`config.mk`:
```
export PLATFORM = ihp-sg13g2
export DESIGN_NAME = lcd_frame_sequencer
export DESIGN_NICKNAME = d
export VERILOG_FILES = /design/src/rtl/lcd_frame_sequencer.sv
export SDC_FILE = /design/constraint.sdc
export NUM_CORES = 1
export LEC_CHECK = 0
export ABC_CLOCK_PERIOD_IN_PS = 4300
export BUFFER_PORTS_ARGS = -buffer_cell sg13g2_buf_1
export CAP_MARGIN = 0
export CORE_ASPECT_RATIO = 0.8
export CORE_MARGIN = 20
export CORE_UTILIZATION = 40
export DETAILED_ROUTE_END_ITERATION = 8
export GPL_TIMING_DRIVEN = 0
export HOLD_SLACK_MARGIN = 0.08
export PLACE_DENSITY = 0.56
export SYNTH_ARGS = -nofsm -noshare
export SYNTH_HDL_FRONTEND = slang
export SYNTH_SLANG_ARGS = --single-unit
```
`constraint.sdc`:
```
create_clock -name clk -period 4.3 [get_ports clk]
set_input_delay 0.86 -clock clk [delete_from_list [all_inputs] [get_ports clk]]
set_output_delay 0.86 -clock clk [all_outputs]
set_load 0.05 [all_outputs]
```
`src/rtl/lcd_frame_sequencer.sv`:
```
// lcd_frame_sequencer: HD44780 init then endless buffer refresh; char_addr runs one fetch ahead for a sync-read buffer
module lcd_frame_sequencer #(
    parameter int POWERUP_CYCLES = 750000,
    parameter int CLEAR_CYCLES   = 82000,
    parameter int REFRESH_CYCLES = 50000000,
    parameter int NUM_LINES      = 2,
    parameter int CHARS_PER_LINE = 16,
    parameter int CNT_W          = 26,
    localparam int TOTAL = NUM_LINES * CHARS_PER_LINE,
    localparam int AW    = (TOTAL > 1) ? $clog2(TOTAL) : 1
) (
    input  logic          clk,
    input  logic          reset,
    input  logic          enable,
    input  logic          refresh_req,
    output logic          cmd_valid,
    input  logic          cmd_ready,
    output logic          cmd_rs,
    output logic [7:0]    cmd_data,
    output logic [AW-1:0] char_addr,
    input  logic [7:0]    char_data,
    output logic          init_done,
    output logic          frame_done
);
    typedef enum logic [3:0] {
        IDLE, POWERUP_WAIT, FUNCTION_SET, ENTRY_MODE_SET, DISPLAY_ON_OFF,
        CLEAR_DISPLAY, CLEAR_WAIT, SET_DDRAM, FETCH, WRITE_CHAR, REFRESH_WAIT
    } state_t;
    state_t state;
    logic [CNT_W-1:0] cnt;
    logic [1:0] line;
    logic [5:0] col;
    logic xfer;
    assign xfer = cmd_valid && cmd_ready;
    function automatic logic [7:0] ddram(input logic [1:0] l);
        return 8'h80 | (l[0] ? 8'h40 : 8'h00) | (l[1] ? 8'h14 : 8'h00);
    endfunction
    always_ff @(posedge clk or negedge reset) begin
        if (!reset) begin
            state      <= IDLE;
            cnt        <= '0;
            line       <= '0;
            col        <= '0;
            cmd_valid  <= 1'b0;
            cmd_rs     <= 1'b0;
            cmd_data   <= '0;
            char_addr  <= '0;
            init_done  <= 1'b0;
            frame_done <= 1'b0;
        end else begin
            frame_done <= 1'b0;
            case (state)
                IDLE: if (enable) begin
                    if (init_done) begin
                        state     <= SET_DDRAM;
                        cmd_valid <= 1'b1;
                        cmd_rs    <= 1'b0;
                        cmd_data  <= ddram(2'd0);
                    end else begin
                        state <= POWERUP_WAIT;
                        cnt   <= CNT_W'(POWERUP_CYCLES - 1);
                    end
                end
                POWERUP_WAIT: if (cnt == '0) begin
                    state     <= FUNCTION_SET;
                    cmd_valid <= 1'b1;
                    cmd_rs    <= 1'b0;
                    cmd_data  <= (NUM_LINES == 1) ? 8'h30 : 8'h38;
                end else cnt <= cnt - 1'b1;
                FUNCTION_SET: if (xfer) begin
                    state    <= ENTRY_MODE_SET;
                    cmd_data <= 8'h06;
                end
                ENTRY_MODE_SET: if (xfer) begin
                    state    <= DISPLAY_ON_OFF;
                    cmd_data <= 8'h0C;
                end
                DISPLAY_ON_OFF: if (xfer) begin
                    state    <= CLEAR_DISPLAY;
                    cmd_data <= 8'h01;
                end
                CLEAR_DISPLAY: if (xfer) begin
                    state     <= CLEAR_WAIT;
                    cmd_valid <= 1'b0;
                    cnt       <= CNT_W'(CLEAR_CYCLES - 1);
                end
                CLEAR_WAIT: if (cnt == '0) begin
                    state     <= SET_DDRAM;
                    init_done <= 1'b1;
                    cmd_valid <= 1'b1;
                    cmd_rs    <= 1'b0;
                    cmd_data  <= ddram(line);
                end else cnt <= cnt - 1'b1;
                SET_DDRAM: if (xfer) begin
                    state     <= FETCH;
                    cmd_valid <= 1'b0;
                    col       <= '0;
                end
                FETCH: begin
                    state     <= WRITE_CHAR;
                    cmd_valid <= 1'b1;
                    cmd_rs    <= 1'b1;
                    cmd_data  <= char_data;
                    char_addr <= (char_addr == AW'(TOTAL - 1)) ? '0 : char_addr + 1'b1;
                end
                WRITE_CHAR: if (xfer) begin
                    if (col != 6'(CHARS_PER_LINE - 1)) begin
                        state     <= FETCH;
                        cmd_valid <= 1'b0;
                        col       <= col + 1'b1;
                    end else if (line != 2'(NUM_LINES - 1)) begin
                        state    <= SET_DDRAM;
                        line     <= line + 1'b1;
                        col      <= '0;
                        cmd_rs   <= 1'b0;
                        cmd_data <= ddram(line + 1'b1);
                    end else begin
                        state      <= REFRESH_WAIT;
                        cmd_valid  <= 1'b0;
                        line       <= '0;
                        col        <= '0;
                        frame_done <= 1'b1;
                        cnt        <= CNT_W'(REFRESH_CYCLES - 1);
                    end
                end
                REFRESH_WAIT: if (!enable) state <= IDLE;
                else if (refresh_req || cnt == '0) begin
                    state     <= SET_DDRAM;
                    cmd_valid <= 1'b1;
                    cmd_rs    <= 1'b0;
                    cmd_data  <= ddram(2'd0);
                end else cnt <= cnt - 1'b1;
                default: state <= IDLE;
            endcase
        end
    end
endmodule

```
# After elaboration in Yosys (flattened, before gate mapping)
# Cells that the tools add are included.
[word_totals]
inputBits = 13
regBits = 55
elab_cells = 142
output_inout_bits = 17
[classes]
reduce_logical = 19
eq_ne = 35
add_sub_neg = 4
bitwise_logic = 3
muxes = 71
[op_table]
columns = ["operator", "n"]
rows = [
  ["26-bit 2-to-1 mux", 9],
  ["26-bit case mux with 5 select lines", 1],
  ["8-bit 2-to-1 mux", 12],
  ["8-bit case mux with 9 select lines", 1],
  ["4-bit 2-to-1 mux", 13],
  ["4-bit case mux with 11 select lines", 1],
  ["2-bit inequality test (second input constant)", 18],
  ["26-bit logical NOT", 1],
  ["26-bit by 1-bit subtractor with 26-bit output (second input constant)", 1],
  ["1-bit 2-to-1 mux", 21],
  ["10-bit AND reduction", 2],
  ["6-bit 2-to-1 mux", 3],
  ["9-bit AND reduction", 2],
  ["4-bit by 3-bit equality test with 1-bit output (second input constant)", 4],
  ["8-bit by 5-bit OR with 8-bit output", 2],
  ["5-bit 2-to-1 mux", 3],
  ["7-bit 2-to-1 mux", 2],
  ["13-bit AND reduction", 1],
  ["4-bit equality test (second input constant)", 3],
  ["6-bit case mux with 2 select lines", 1],
  ["5-bit nonzero test", 2],
  ["9-bit nonzero test", 1],
  ["4-bit by 2-bit equality test with 1-bit output (second input constant)", 2],
  ["6-bit by 1-bit adder with 6-bit output (second input constant)", 1],
  ["20 further kinds", 25],
]

# Depth between registers and ports, before layout
# Gate-level depths: netlist of the first run.
[depth]
word_depth = 7
mapped_depth = 11

# Worst setup path after synthesis of the first run
# Ideal clock, no wire load.
[synth_timing]
kind = "input to register"
start = "input port cmd_ready"
end = "register cnt[20]"
path_stages = 10
setup_slack_ns = 2.365
arrival_time_ns = 1.806
path_buffers = 4
required_ns = 4.172
setup_time_ns = 0.128
path_cell_list = "and2_1 > buf_1 > nand4_1 > nand3_1 > buf_1 > and2_1 > buf_2 > nand2_2 > buf_4 > o21ai_1"
[synth_between]
elab_chain_cells = 3
word_cells_on_any_way = 4
cone_classes = "eq/ne (2); reduce/logical (2)"
[synth_lines]
columns = ["item", "line_no", "source"]
rows = [
  ["start, declared", "17", "input logic cmd_ready,"],
  ["1-bit logical AND *", "34", "assign xfer = cmd_valid && cmd_ready;"],
  ["2-bit inequality test (no source line)", "-", ""],
  ["10-bit AND reduction (no source line) *", "-", ""],
  ["end signal, assigned", "61", "cnt <= CNT_W'(POWERUP_CYCLES - 1);"],
  ["end signal, assigned", "69", "end else cnt <= cnt - 1'b1;"],
  ["end signal, assigned", "85", "cnt <= CNT_W'(CLEAR_CYCLES - 1);"],
  ["end, declared", "30", "logic [CNT_W-1:0] cnt;"],
]
# Mark *: on every way between the ends. The rest lies on a longest branch, timed or not.
# A chain may end at the register's enable or synchronous reset.

# Final worst setup path of the first run
[layout_timing]
start = "input port cmd_ready"
end = "register cnt[7]"
# Same word-level chain as after synthesis.

==> flow_metrics.py, run 1 <==
metrics = {
    "grt": {
        "antenna_found_initial": 0,
        "track_usage_pct": 7.09,
        "grt-ovfl-total": 0,
        "grt_pass1_vias": 3618,
        "grt_max_degree": 9,
        "grt_pass1_wl_um": 23000,
    },
    "timing": {
        "final-setup-viol-count": 0,
        "period_minus_slack_ns": 2.51,
        "setup_tns_ns": 0,
        "grt_setup_unrepaired": "no",
        "hold_violations": 0,
        "drv_fanout": 0,
        "slew_violations": 0,
        "slew_headroom_pct": 85.1,
        "fmax_mhz": 399,
        "post-route-period-util_pct": 58.3,
        "worst_slack_ns": 1.79,
        "finClkSkew_ns": 0.00604,
        "holdWs_ns": 0.285,
        "tightest_slew_ns": 0.374,
    },
    "yosys": {
        "yosys-top-cells-area": "dfrbpq_1 (41%), o21ai_1 (8.9%), a21oi_1 (5.5%)",
        "synth.top_cell.area_share_pct": 40.8,
        "yosysSeqAreaShare_pct": 40.8,
        "ys_top_cells_by_count": "o21ai_1 (65), dfrbpq_1 (55), a21oi_1 (40), nor2_1 (39), nand3_1 (29)",
        "syn_inst": 452,
        "synth_nets": 465,
        "synth_top_area_cell": "dfrbpq_1",
        "avgSynthCellArea_um2": 14.6,
        "synth_seq_cells": 55,
        "ys_types": 39,
        "mappedNetlistArea_um2": 6600,
        "yosysWarnings": 1,
        "synth_flop_cell": "dfrbpq_1",
        "synth_most_common_cell": "o21ai_1",
    },
    "placed_design": {
        "postPlaceCellArea_um2": 7010,
        "place.gp.congestion": 0.494,
        "place_ws_ns": 1.62,
        "dp_hpwl_um": 11200,
        "dp_cells": 509,
        "port_buffers": 29,
    },
    "power": {
        "internal_power_mw": 1.59,
        "ir_drop_v": 0.00735,
        "power_frac_seq_pct": 39.4,
        "p_per_area_nw_per_um2": 358,
        "power.switching_uw": 999,
        "swShare_pct": 38.6,
        "power.leakage_nw": 556,
        "comb_power_share_pct": 49.5,
        "power_mw": 2.59,
        "clockPowerShare_pct": 11.1,
    },
    "cts": {
        "clk_latency_ns": 0.18,
        "cts_root_buffer": "buf_8",
        "clock_sinks": 55,
        "cts_tree": "done",
        "clk_pin_slew_ns": 0.03,
        "cts_made_buffers": 9,
        "post-cts-setup-buffers": 0,
        "post_cts_resized": 0,
        "htree_levels": 3,
        "clock_path_buffers": 2,
        "cts.hold.buffers_added": 0,
    },
    "final_layout": {
        "final_area_um2": 7230,
        "fin_cells": 519,
        "fin_nets": 533,
        "syn2layout_area_growth_pct": 9.57,
        "final_layout_size_suffix_gt1_share_pct": 8.67,
        "num_antenna_cells": 0,
        "fill_cells": 959,
        "utilization_pct": 46.1,
    },
    "die": {
        "io_pins": 30,
        "nWellTaps": 0,
        "die_h_um": 155,
        "die_area_um2": 28400,
        "num_rows": 29,
        "die_w_um": 184,
        "core_um2": 15700,
        "start_util_pct": 42.1,
    },
    "detailed_routing": {
        "vias": 3478,
        "drc": 0,
        "drt-initial-drc-count": 223,
        "routedWlPerCell_um": 28.1,
        "ant_nets": 0,
        "firstDrtPassIters": 4,
        "routed_via_density": 6.70,
        "totalWireLength_um": 14600,
    },
    "worst_setup_path": {
        "arrival_ns": 2.55,
        "crit_path_frequent_cell": "buf_1",
        "slowest_delay_ns": 0.26,
        "worstSetupStartpointType": "input pin",
        "worstSetupPathType": "input pin to flip-flop",
        "path_cells": "buf_1 -> and2_1 -> buf_1 -> buf_1 -> nand4_1 -> nand3_1 -> buf_1 -> and2_1 -> buf_2 -> nand2_2 -> buf_4 -> buf_1 -> o21ai_1",
        "required_ns": 4.34,
        "cp-end-kind": "flip-flop",
        "crit_path_max_fanout": 8,
        "crit_path_top_delay_cell": "nand4_1",
    },
    "run": {
        "max_cap_viol_count": 0,
    },
    "status": {
        "status": "complete, no violations",
    },
    "min_path": {
        "hp-class": "flip-flop to flip-flop",
    },
}
-- cells by family after synthesis --
group | share of synthesized area, %
buf+inv | 7.37
compound gates | 18.8
xor+xnor | 2.20
mux | 3.30
simple gates | 27.5
flops | 40.8
-- final timing paths --
| check | from | endpoint | slack [ns] | cells past startpoint |
|---|---|---|---|---|
| max reg2reg | state[0]$_DFFE_PN0P_ | cnt[7]$_DFFE_PN0P_ | 2.11 | 13 |
| min | char_addr[4]$_DFFE_PN0P_ | char_addr[4]$_DFFE_PN0P_ | 0.29 | 1 |
| max | cmd_ready | cnt[7]$_DFFE_PN0P_ | 1.79 | 13 |
| min reg2reg | char_addr[4]$_DFFE_PN0P_ | char_addr[4]$_DFFE_PN0P_ | 0.29 | 1 |
| min in group asynchronous | reset | cnt[6]$_DFFE_PN0P_ | 1.11 | 2 |
| max in group asynchronous | reset | cmd_data[7]$_DFFE_PN0P_ | 2.69 | 4 |
-- critical path: cells and delay by family --
| kind | cells | cell delay (ns) |
|---|---|---|
| AOI/OAI and AO/OA | 1 | 0.14 |
| buffers and inverters | 7 | 0.90 |
| and+or+nand+nor | 5 | 0.64 |
-- state kept, by name (all words and copies together) (netlist names) --
name        cells
line            2
cnt            26
cmd_data        8
cmd_valid       1
cmd_rs          1
state           4
char_addr       5
frame_done      1
init_done       1
col             6
-- cells in the final DEF (no fill, tap or decap), drive strengths merged, types with 3 or more instances in the layout --
master,instances
nand3,29
o21ai,65
inv,23
xnor2,4
or3,9
nor4,5
nand2,27
a221oi,3
dfrbpq,55
nand2b,6
nand4,7
nor2b,12
xor2,6
a21o,13
mux2,12
buf,97
nor2,41
a21oi,41
or2,8
a22oi,6
nand3b,3
and2,13
nor3,26
and3,4
-- power by group through the flow --
stage / Sequential, mW / Clock, mW / Combinational, mW
2_1_floorplan: 1.09 / 0 / 0.856
3_3_place_gp: 1.03 / 0 / 1.23
3_5_place_dp: 1.03 / 0 / 1.27
4_1_cts: 1.02 / 0.296 / 1.28
5_1_grt: 1.04 / 0.313 / 1.40
6_report: 1.02 / 0.288 / 1.28
-- metal layers --
layer	up-vias	global-route usage [%]	wire length, um
Metal3	94	13.0	7330
Metal4	2	0.223	540
Metal2	1621	15.4	6700
Metal5	-	0	3
Metal1	1761	-	-
-- final cells by class --
type | instances | area (um^2) | area share, %
plain buffers | 31 | 365 | 5.04
clock buffers | 9 | 212 | 2.94
clock inverters | 1 | 5.44 | 0.0753
inverters | 22 | 122 | 1.68
multi-input cells | 344 | 3420 | 47.3
flip-flops and latches | 55 | 2690 | 37.3
repair buffers | 57 | 414 | 5.72
Note: power is estimated with default switching activity, not from simulation.
==> run 2: changes to the inputs <==
--- a/config.mk
+++ b/config.mk
@@ -5,7 +5,7 @@
 export SDC_FILE = /design/constraint.sdc
 export NUM_CORES = 1
 export LEC_CHECK = 0
-export ABC_CLOCK_PERIOD_IN_PS = 4300
+export ABC_CLOCK_PERIOD_IN_PS = 2050
 export BUFFER_PORTS_ARGS = -buffer_cell sg13g2_buf_1
 export CAP_MARGIN = 0
 export CORE_ASPECT_RATIO = 0.8
@@ -14,7 +14,7 @@
 export DETAILED_ROUTE_END_ITERATION = 8
 export GPL_TIMING_DRIVEN = 0
 export HOLD_SLACK_MARGIN = 0.08
-export PLACE_DENSITY = 0.56
+export PLACE_DENSITY = 0.58
 export SYNTH_ARGS = -nofsm -noshare
 export SYNTH_HDL_FRONTEND = slang
 export SYNTH_SLANG_ARGS = --single-unit
==> constraint.sdc (replaced) <==
create_clock -name clk -period 2.05 [get_ports clk]
set_input_delay 0.41 -clock clk [delete_from_list [all_inputs] [get_ports clk]]
set_output_delay 0.41 -clock clk [all_outputs]
set_load 0.05 [all_outputs]
==> flow_metrics.py, run 2 (synthesis results as in run 1) <==
metrics = {
    "grt": {
        "track_usage_pct": 7.05,
        "grt_max_degree": 9,
        "grt-ovfl-total": 0,
        "grt_pass1_vias": 3569,
        "antenna_found_initial": 0,
        "grt_pass1_wl_um": 23000,
    },
    "timing": {
        "period_minus_slack_ns": 1.90,
        "tightest_slew_ns": 0.378,
        "grt_setup_unrepaired": "no",
        "fmax_mhz": 527,
        "slew_headroom_pct": 84.9,
        "hold_violations": 0,
        "slew_violations": 0,
        "final-setup-viol-count": 0,
        "finClkSkew_ns": 0.00924,
        "drv_fanout": 0,
        "post-route-period-util_pct": 92.5,
    },
    "final_layout": {
        "final_area_um2": 7280,
        "syn2layout_area_growth_pct": 10.4,
        "biggestRegsByFlops": "cnt (26), cmd_data (8), col (6)",
        "largest-register": "cnt",
        "num_antenna_cells": 0,
        "final_layout_size_suffix_gt1_share_pct": 9.92,
        "layout_commonest_cell": "buf_1",
        "layout_common_cells": "buf_1 (68), o21ai_1 (65), dfrbpq_1 (55)",
        "largest_register_ffs": 26,
        "fin_nets": 538,
    },
    "die": {
        "core_um2": 15700,
        "nWellTaps": 0,
        "die_h_um": 155,
        "io_pins": 30,
        "die_w_um": 184,
        "die_area_um2": 28400,
        "num_rows": 29,
        "start_util_pct": 42.1,
    },
    "detailed_routing": {
        "firstDrtPassIters": 4,
        "totalWireLength_um": 14700,
        "routed_via_density": 6.71,
        "drt-initial-drc-count": 246,
        "ant_nets": 0,
        "routedWlPerCell_um": 28.1,
        "vias": 3515,
        "drc": 0,
    },
    "cts": {
        "clock_path_buffers": 2,
        "htree_levels": 3,
        "cts_made_buffers": 9,
        "clock_sinks": 55,
        "cts_tree": "done",
        "cts.hold.buffers_added": 0,
        "cts_root_buffer": "buf_8",
        "clk_latency_ns": 0.18,
        "clk_pin_slew_ns": 0.04,
    },
    "worst_setup_path": {
        "required_ns": 2.09,
        "crit_path_max_fanout": 8,
        "worstSetupPathType": "flip-flop to flip-flop",
        "arrival_ns": 1.93,
        "cp-end-kind": "flip-flop",
        "worstSetupStartpointType": "flip-flop",
    },
    "placed_design": {
        "place.gp.congestion": 0.500,
        "dp_hpwl_um": 11300,
        "port_buffers": 29,
        "postPlaceCellArea_um2": 7010,
    },
    "power": {
        "power.leakage_nw": 556,
        "ir_drop_v": 0.0105,
        "p_per_area_nw_per_um2": 756,
        "power_mw": 5.51,
    },
    "min_path": {
        "hp-class": "flip-flop to flip-flop",
    },
    "run": {
        "max_cap_viol_count": 0,
    },
    "status": {
        "status": "complete, no violations",
    },
}
[run 2: changes by cell type in the layout (fill, tap and decap cells not counted), sizes merged]
| cell | change |
|---|---|
| buf | +5 |
[run 2: final timing paths]
check / to / startpoint / slack [ns] / cells past startpoint
max in group asynchronous: cmd_data[2]$_DFFE_PN0P_ / reset / 0.92 / 4
worst max register to register: cnt[16]$_DFFE_PN0P_ / state[3]$_DFFE_PN0P_ / 0.15 / 13
min in group asynchronous: cnt[19]$_DFFE_PN0P_ / reset / 0.62 / 2
worst min register to register: char_addr[4]$_DFFE_PN0P_ / char_addr[4]$_DFFE_PN0P_ / 0.29 / 1
worst max-delay path: cnt[16]$_DFFE_PN0P_ / state[3]$_DFFE_PN0P_ / 0.15 / 13
worst min-delay path: char_addr[4]$_DFFE_PN0P_ / char_addr[4]$_DFFE_PN0P_ / 0.29 / 1
[run 2: critical path: stages, from the launching register on]
cell and delay (ns):
dfrbpq_1 0.20, buf_2 0.09, buf_1 0.19, nor2b_2 0.10, nor3_2 0.14, or2_1 0.10
buf_2 0.09, buf_2 0.14, a21o_1 0.10, buf_2 0.13, nand2_2 0.10, buf_4 0.10
buf_2 0.13, o21ai_1 0.13
[run 2: power by group]
group,total (mW),internal [mW],switching (mW)
registers,2.15,1.96,0.183
clock network,0.604,0.325,0.278
logic,2.76,1.09,1.67
[run 2: final cells by class]
cell class | count | area, um^2
plain buffers | 31 | 365
clock buffers | 9 | 212
clock inverters | 1 | 5.44
fillers | 952 | 8400
inverters | 22 | 122
multi-input cells | 344 | 3430
flip-flops and latches | 55 | 2690
repair buffers | 62 | 459
[run 2: timing repair]
| action | CTS | global route |
|---|---|---|
| resized for setup | 1 | 4 |
| endpoints found under the setup margin | 8 | 8 |
| setup buffers | 5 | 1 |
| pin swaps | 3 | 1 |
[run 2: stage by stage]
stage                     worst slack (ns)  util (%)  setup TNS, ns  std cells  hold WS (ns)
after floorplan                      0.534         -              0        452         0.271
after global placement            -0.00390      43.4        -0.0227        481         0.271
after detailed placement            -0.156      44.7          -1.04        508         0.285
after CTS                           0.0112      46.3              0        523         0.297
after global routing                0.0164      46.5              0        524         0.309
final                                0.154      46.5              0        524         0.290
[run 2: per-layer routing]
metal / routed length, um / GRT usage, %
Metal2: 6910 / 15.7
Metal3: 7320 / 12.7
Metal4: 430 / 0.128
Metal5: 72 / 0
==> run 3: changes to the inputs <==
--- a/config.mk
+++ b/config.mk
@@ -9,7 +9,7 @@
 export BUFFER_PORTS_ARGS = -buffer_cell sg13g2_buf_1
 export CAP_MARGIN = 0
 export CORE_ASPECT_RATIO = 0.8
-export CORE_MARGIN = 20
+export CORE_MARGIN = 24
 export CORE_UTILIZATION = 40
 export DETAILED_ROUTE_END_ITERATION = 8
 export GPL_TIMING_DRIVEN = 0
==> flow_metrics.py, run 3 (synthesis results as in run 1) <==
metrics = {
    "grt": {
        "antenna_found_initial": 0,
        "metal4_usage_pct": 0,
        "grt-ovfl-total": 0,
        "grt_pass1_wl_um": 24000,
        "grt_max_degree": 9,
        "grt_pass1_vias": 3580,
        "use_metal2_pct": 15.4,
        "gr-max-usage-layer": "Metal2",
        "track_usage_pct": 6.74,
        "gr-usage-metal3_pct": 11.9,
    },
    "detailed_routing": {
        "routed_via_density": 6.68,
        "drt-initial-drc-count": 313,
        "vias": 3518,
        "totalWireLength_um": 15100,
        "drc": 0,
        "dr_wl_metal4_um": 618,
        "routedWlPerCell_um": 28.6,
        "drt-metal2-wl_um": 7090,
        "ant_nets": 0,
        "dr_wl_metal3_um": 7340,
        "firstDrtPassIters": 4,
    },
    "run": {
        "max_cap_viol_count": 0,
    },
    "timing": {
        "final-setup-viol-count": 0,
        "hold_violations": 0,
        "tightest_slew_ns": 0.424,
        "holdWs_ns": 0.278,
        "slew_violations": 0,
        "grt_setup_unrepaired": "no",
        "finClkSkew_ns": 0.00859,
        "worst_slack_ns": 0.154,
        "slew_headroom_pct": 83.1,
        "drv_fanout": 0,
        "post-route-period-util_pct": 92.5,
        "period_minus_slack_ns": 1.90,
        "fmax_mhz": 527,
    },
    "worst_setup_path": {
        "worstSetupStartpointType": "flip-flop",
        "required_ns": 2.10,
        "r2r_cells": 11,
        "timing.rr.end": "cnt[12]$_DFFE_PN0P_",
        "cp-startpoint": "cnt[0]$_DFFE_PN0P_",
        "path_buf_inv": 5,
        "rrSetupSlack_ns": 0.15,
        "worstSetupPathType": "flip-flop to flip-flop",
        "cp-end-kind": "flip-flop",
        "crit_path_top_delay_cell": "buf_1",
        "cp.depth": 11,
        "crit_end": "cnt[12]$_DFFE_PN0P_",
        "crit_family": "buffers and inverters",
        "crit_path_max_fanout": 8,
        "slowest_delay_ns": 0.23,
        "path_cells": "buf_16 -> nor4_2 -> nand3_1 -> buf_4 -> or3_1 -> buf_4 -> a21oi_2 -> buf_2 -> buf_1 -> o21ai_1 -> o21ai_1",
        "arrival_ns": 1.94,
        "rr_startpoint": "cnt[0]$_DFFE_PN0P_",
    },
    "power": {
        "power.leakage_nw": 555,
        "ir_drop_v": 0.00649,
        "p_per_area_nw_per_um2": 754,
    },
    "placed_design": {
        "dp_cells": 510,
        "dp_hpwl_um": 11800,
        "postPlaceCellArea_um2": 7020,
        "port_buffers": 29,
        "place_ws_ns": -0.174,
        "place.gp.congestion": 0.492,
    },
    "final_layout": {
        "syn2layout_area_growth_pct": 10.8,
        "largest-register": "cnt",
        "utilization_pct": 46.5,
        "largest_register_ffs": 26,
        "layout_common_cells": "buf_1 (70), o21ai_1 (65), dfrbpq_1 (55)",
        "fin_nets": 541,
        "num_antenna_cells": 0,
        "biggestRegsByFlops": "cnt (26), cmd_data (8), col (6)",
        "fin_cells": 527,
        "layout_commonest_cell": "buf_1",
        "final_layout_size_suffix_gt1_share_pct": 10.1,
        "final_area_um2": 7310,
    },
    "die": {
        "die_w_um": 192,
        "die_h_um": 163,
        "die_area_um2": 31200,
        "io_pins": 30,
        "nWellTaps": 0,
        "core_um2": 15700,
        "num_rows": 29,
        "start_util_pct": 42.0,
    },
    "cts": {
        "cts_tree": "done",
        "cts.hold.buffers_added": 0,
        "htree_levels": 3,
        "cts_root_buffer": "buf_8",
        "clk_latency_ns": 0.18,
        "cts_made_buffers": 9,
        "clock_sinks": 55,
        "clk_pin_slew_ns": 0.03,
        "clock_path_buffers": 2,
    },
    "status": {
        "status": "complete, no violations",
    },
    "min_path": {
        "hp-class": "flip-flop to flip-flop",
    },
}
-- run 3: timing repair --
action | 4_1_cts | 5_1_grt
gates resized for setup | 2 | 4
pin swaps | 1 | 3
endpoints found under the setup margin | 8 | 8
setup buffers | 1 | 6
-- run 3: how the worst min path moves through the flow --
stage	from	end	depth (start not counted)
finish	char_addr[4]$_DFFE_PN0P_	char_addr[4]$_DFFE_PN0P_	1
global route	char_addr[4]$_DFFE_PN0P_	char_addr[4]$_DFFE_PN0P_	1
CTS	char_addr[4]$_DFFE_PN0P_	char_addr[4]$_DFFE_PN0P_	1
detailed placement	char_addr[4]$_DFFE_PN0P_	char_addr[4]$_DFFE_PN0P_	1
global placement	char_addr[4]$_DFFE_PN0P_	char_addr[4]$_DFFE_PN0P_	1
floorplan	cnt[8]$_DFFE_PN0P_	cnt[8]$_DFFE_PN0P_	2
-- run 3: per-layer routing --
metal	vias up	share of wire, %
Metal1	1778	-
Metal2	1631	47
Metal3	103	49
Metal4	6	4.1
Metal5	-	0.31
-- run 3: report_power, final --
part / switching (mW) / internal, mW
Clock: 0.280 / 0.325
Sequential: 0.188 / 1.96
Combinational: 1.67 / 1.09
Total: 2.13 / 3.38
-- run 3: final cells by class --
type | instances | area [um^2]
fillers | 973 | 8420
multi-input cells | 344 | 3430
flip-flops and latches | 55 | 2690
repair buffers | 65 | 488
plain buffers | 31 | 365
clock buffers | 9 | 212
inverters | 22 | 122
clock inverters | 1 | 5.44
-- run 3: stage by stage --
stage          setup TNS [ns]  total power [mW]
2_1_floorplan               0              4.09
3_3_place_gp           -0.274              4.74
3_5_place_dp            -1.26              4.84
4_1_cts                     0              5.47
5_1_grt                     0              5.88
6_report                    0              5.52
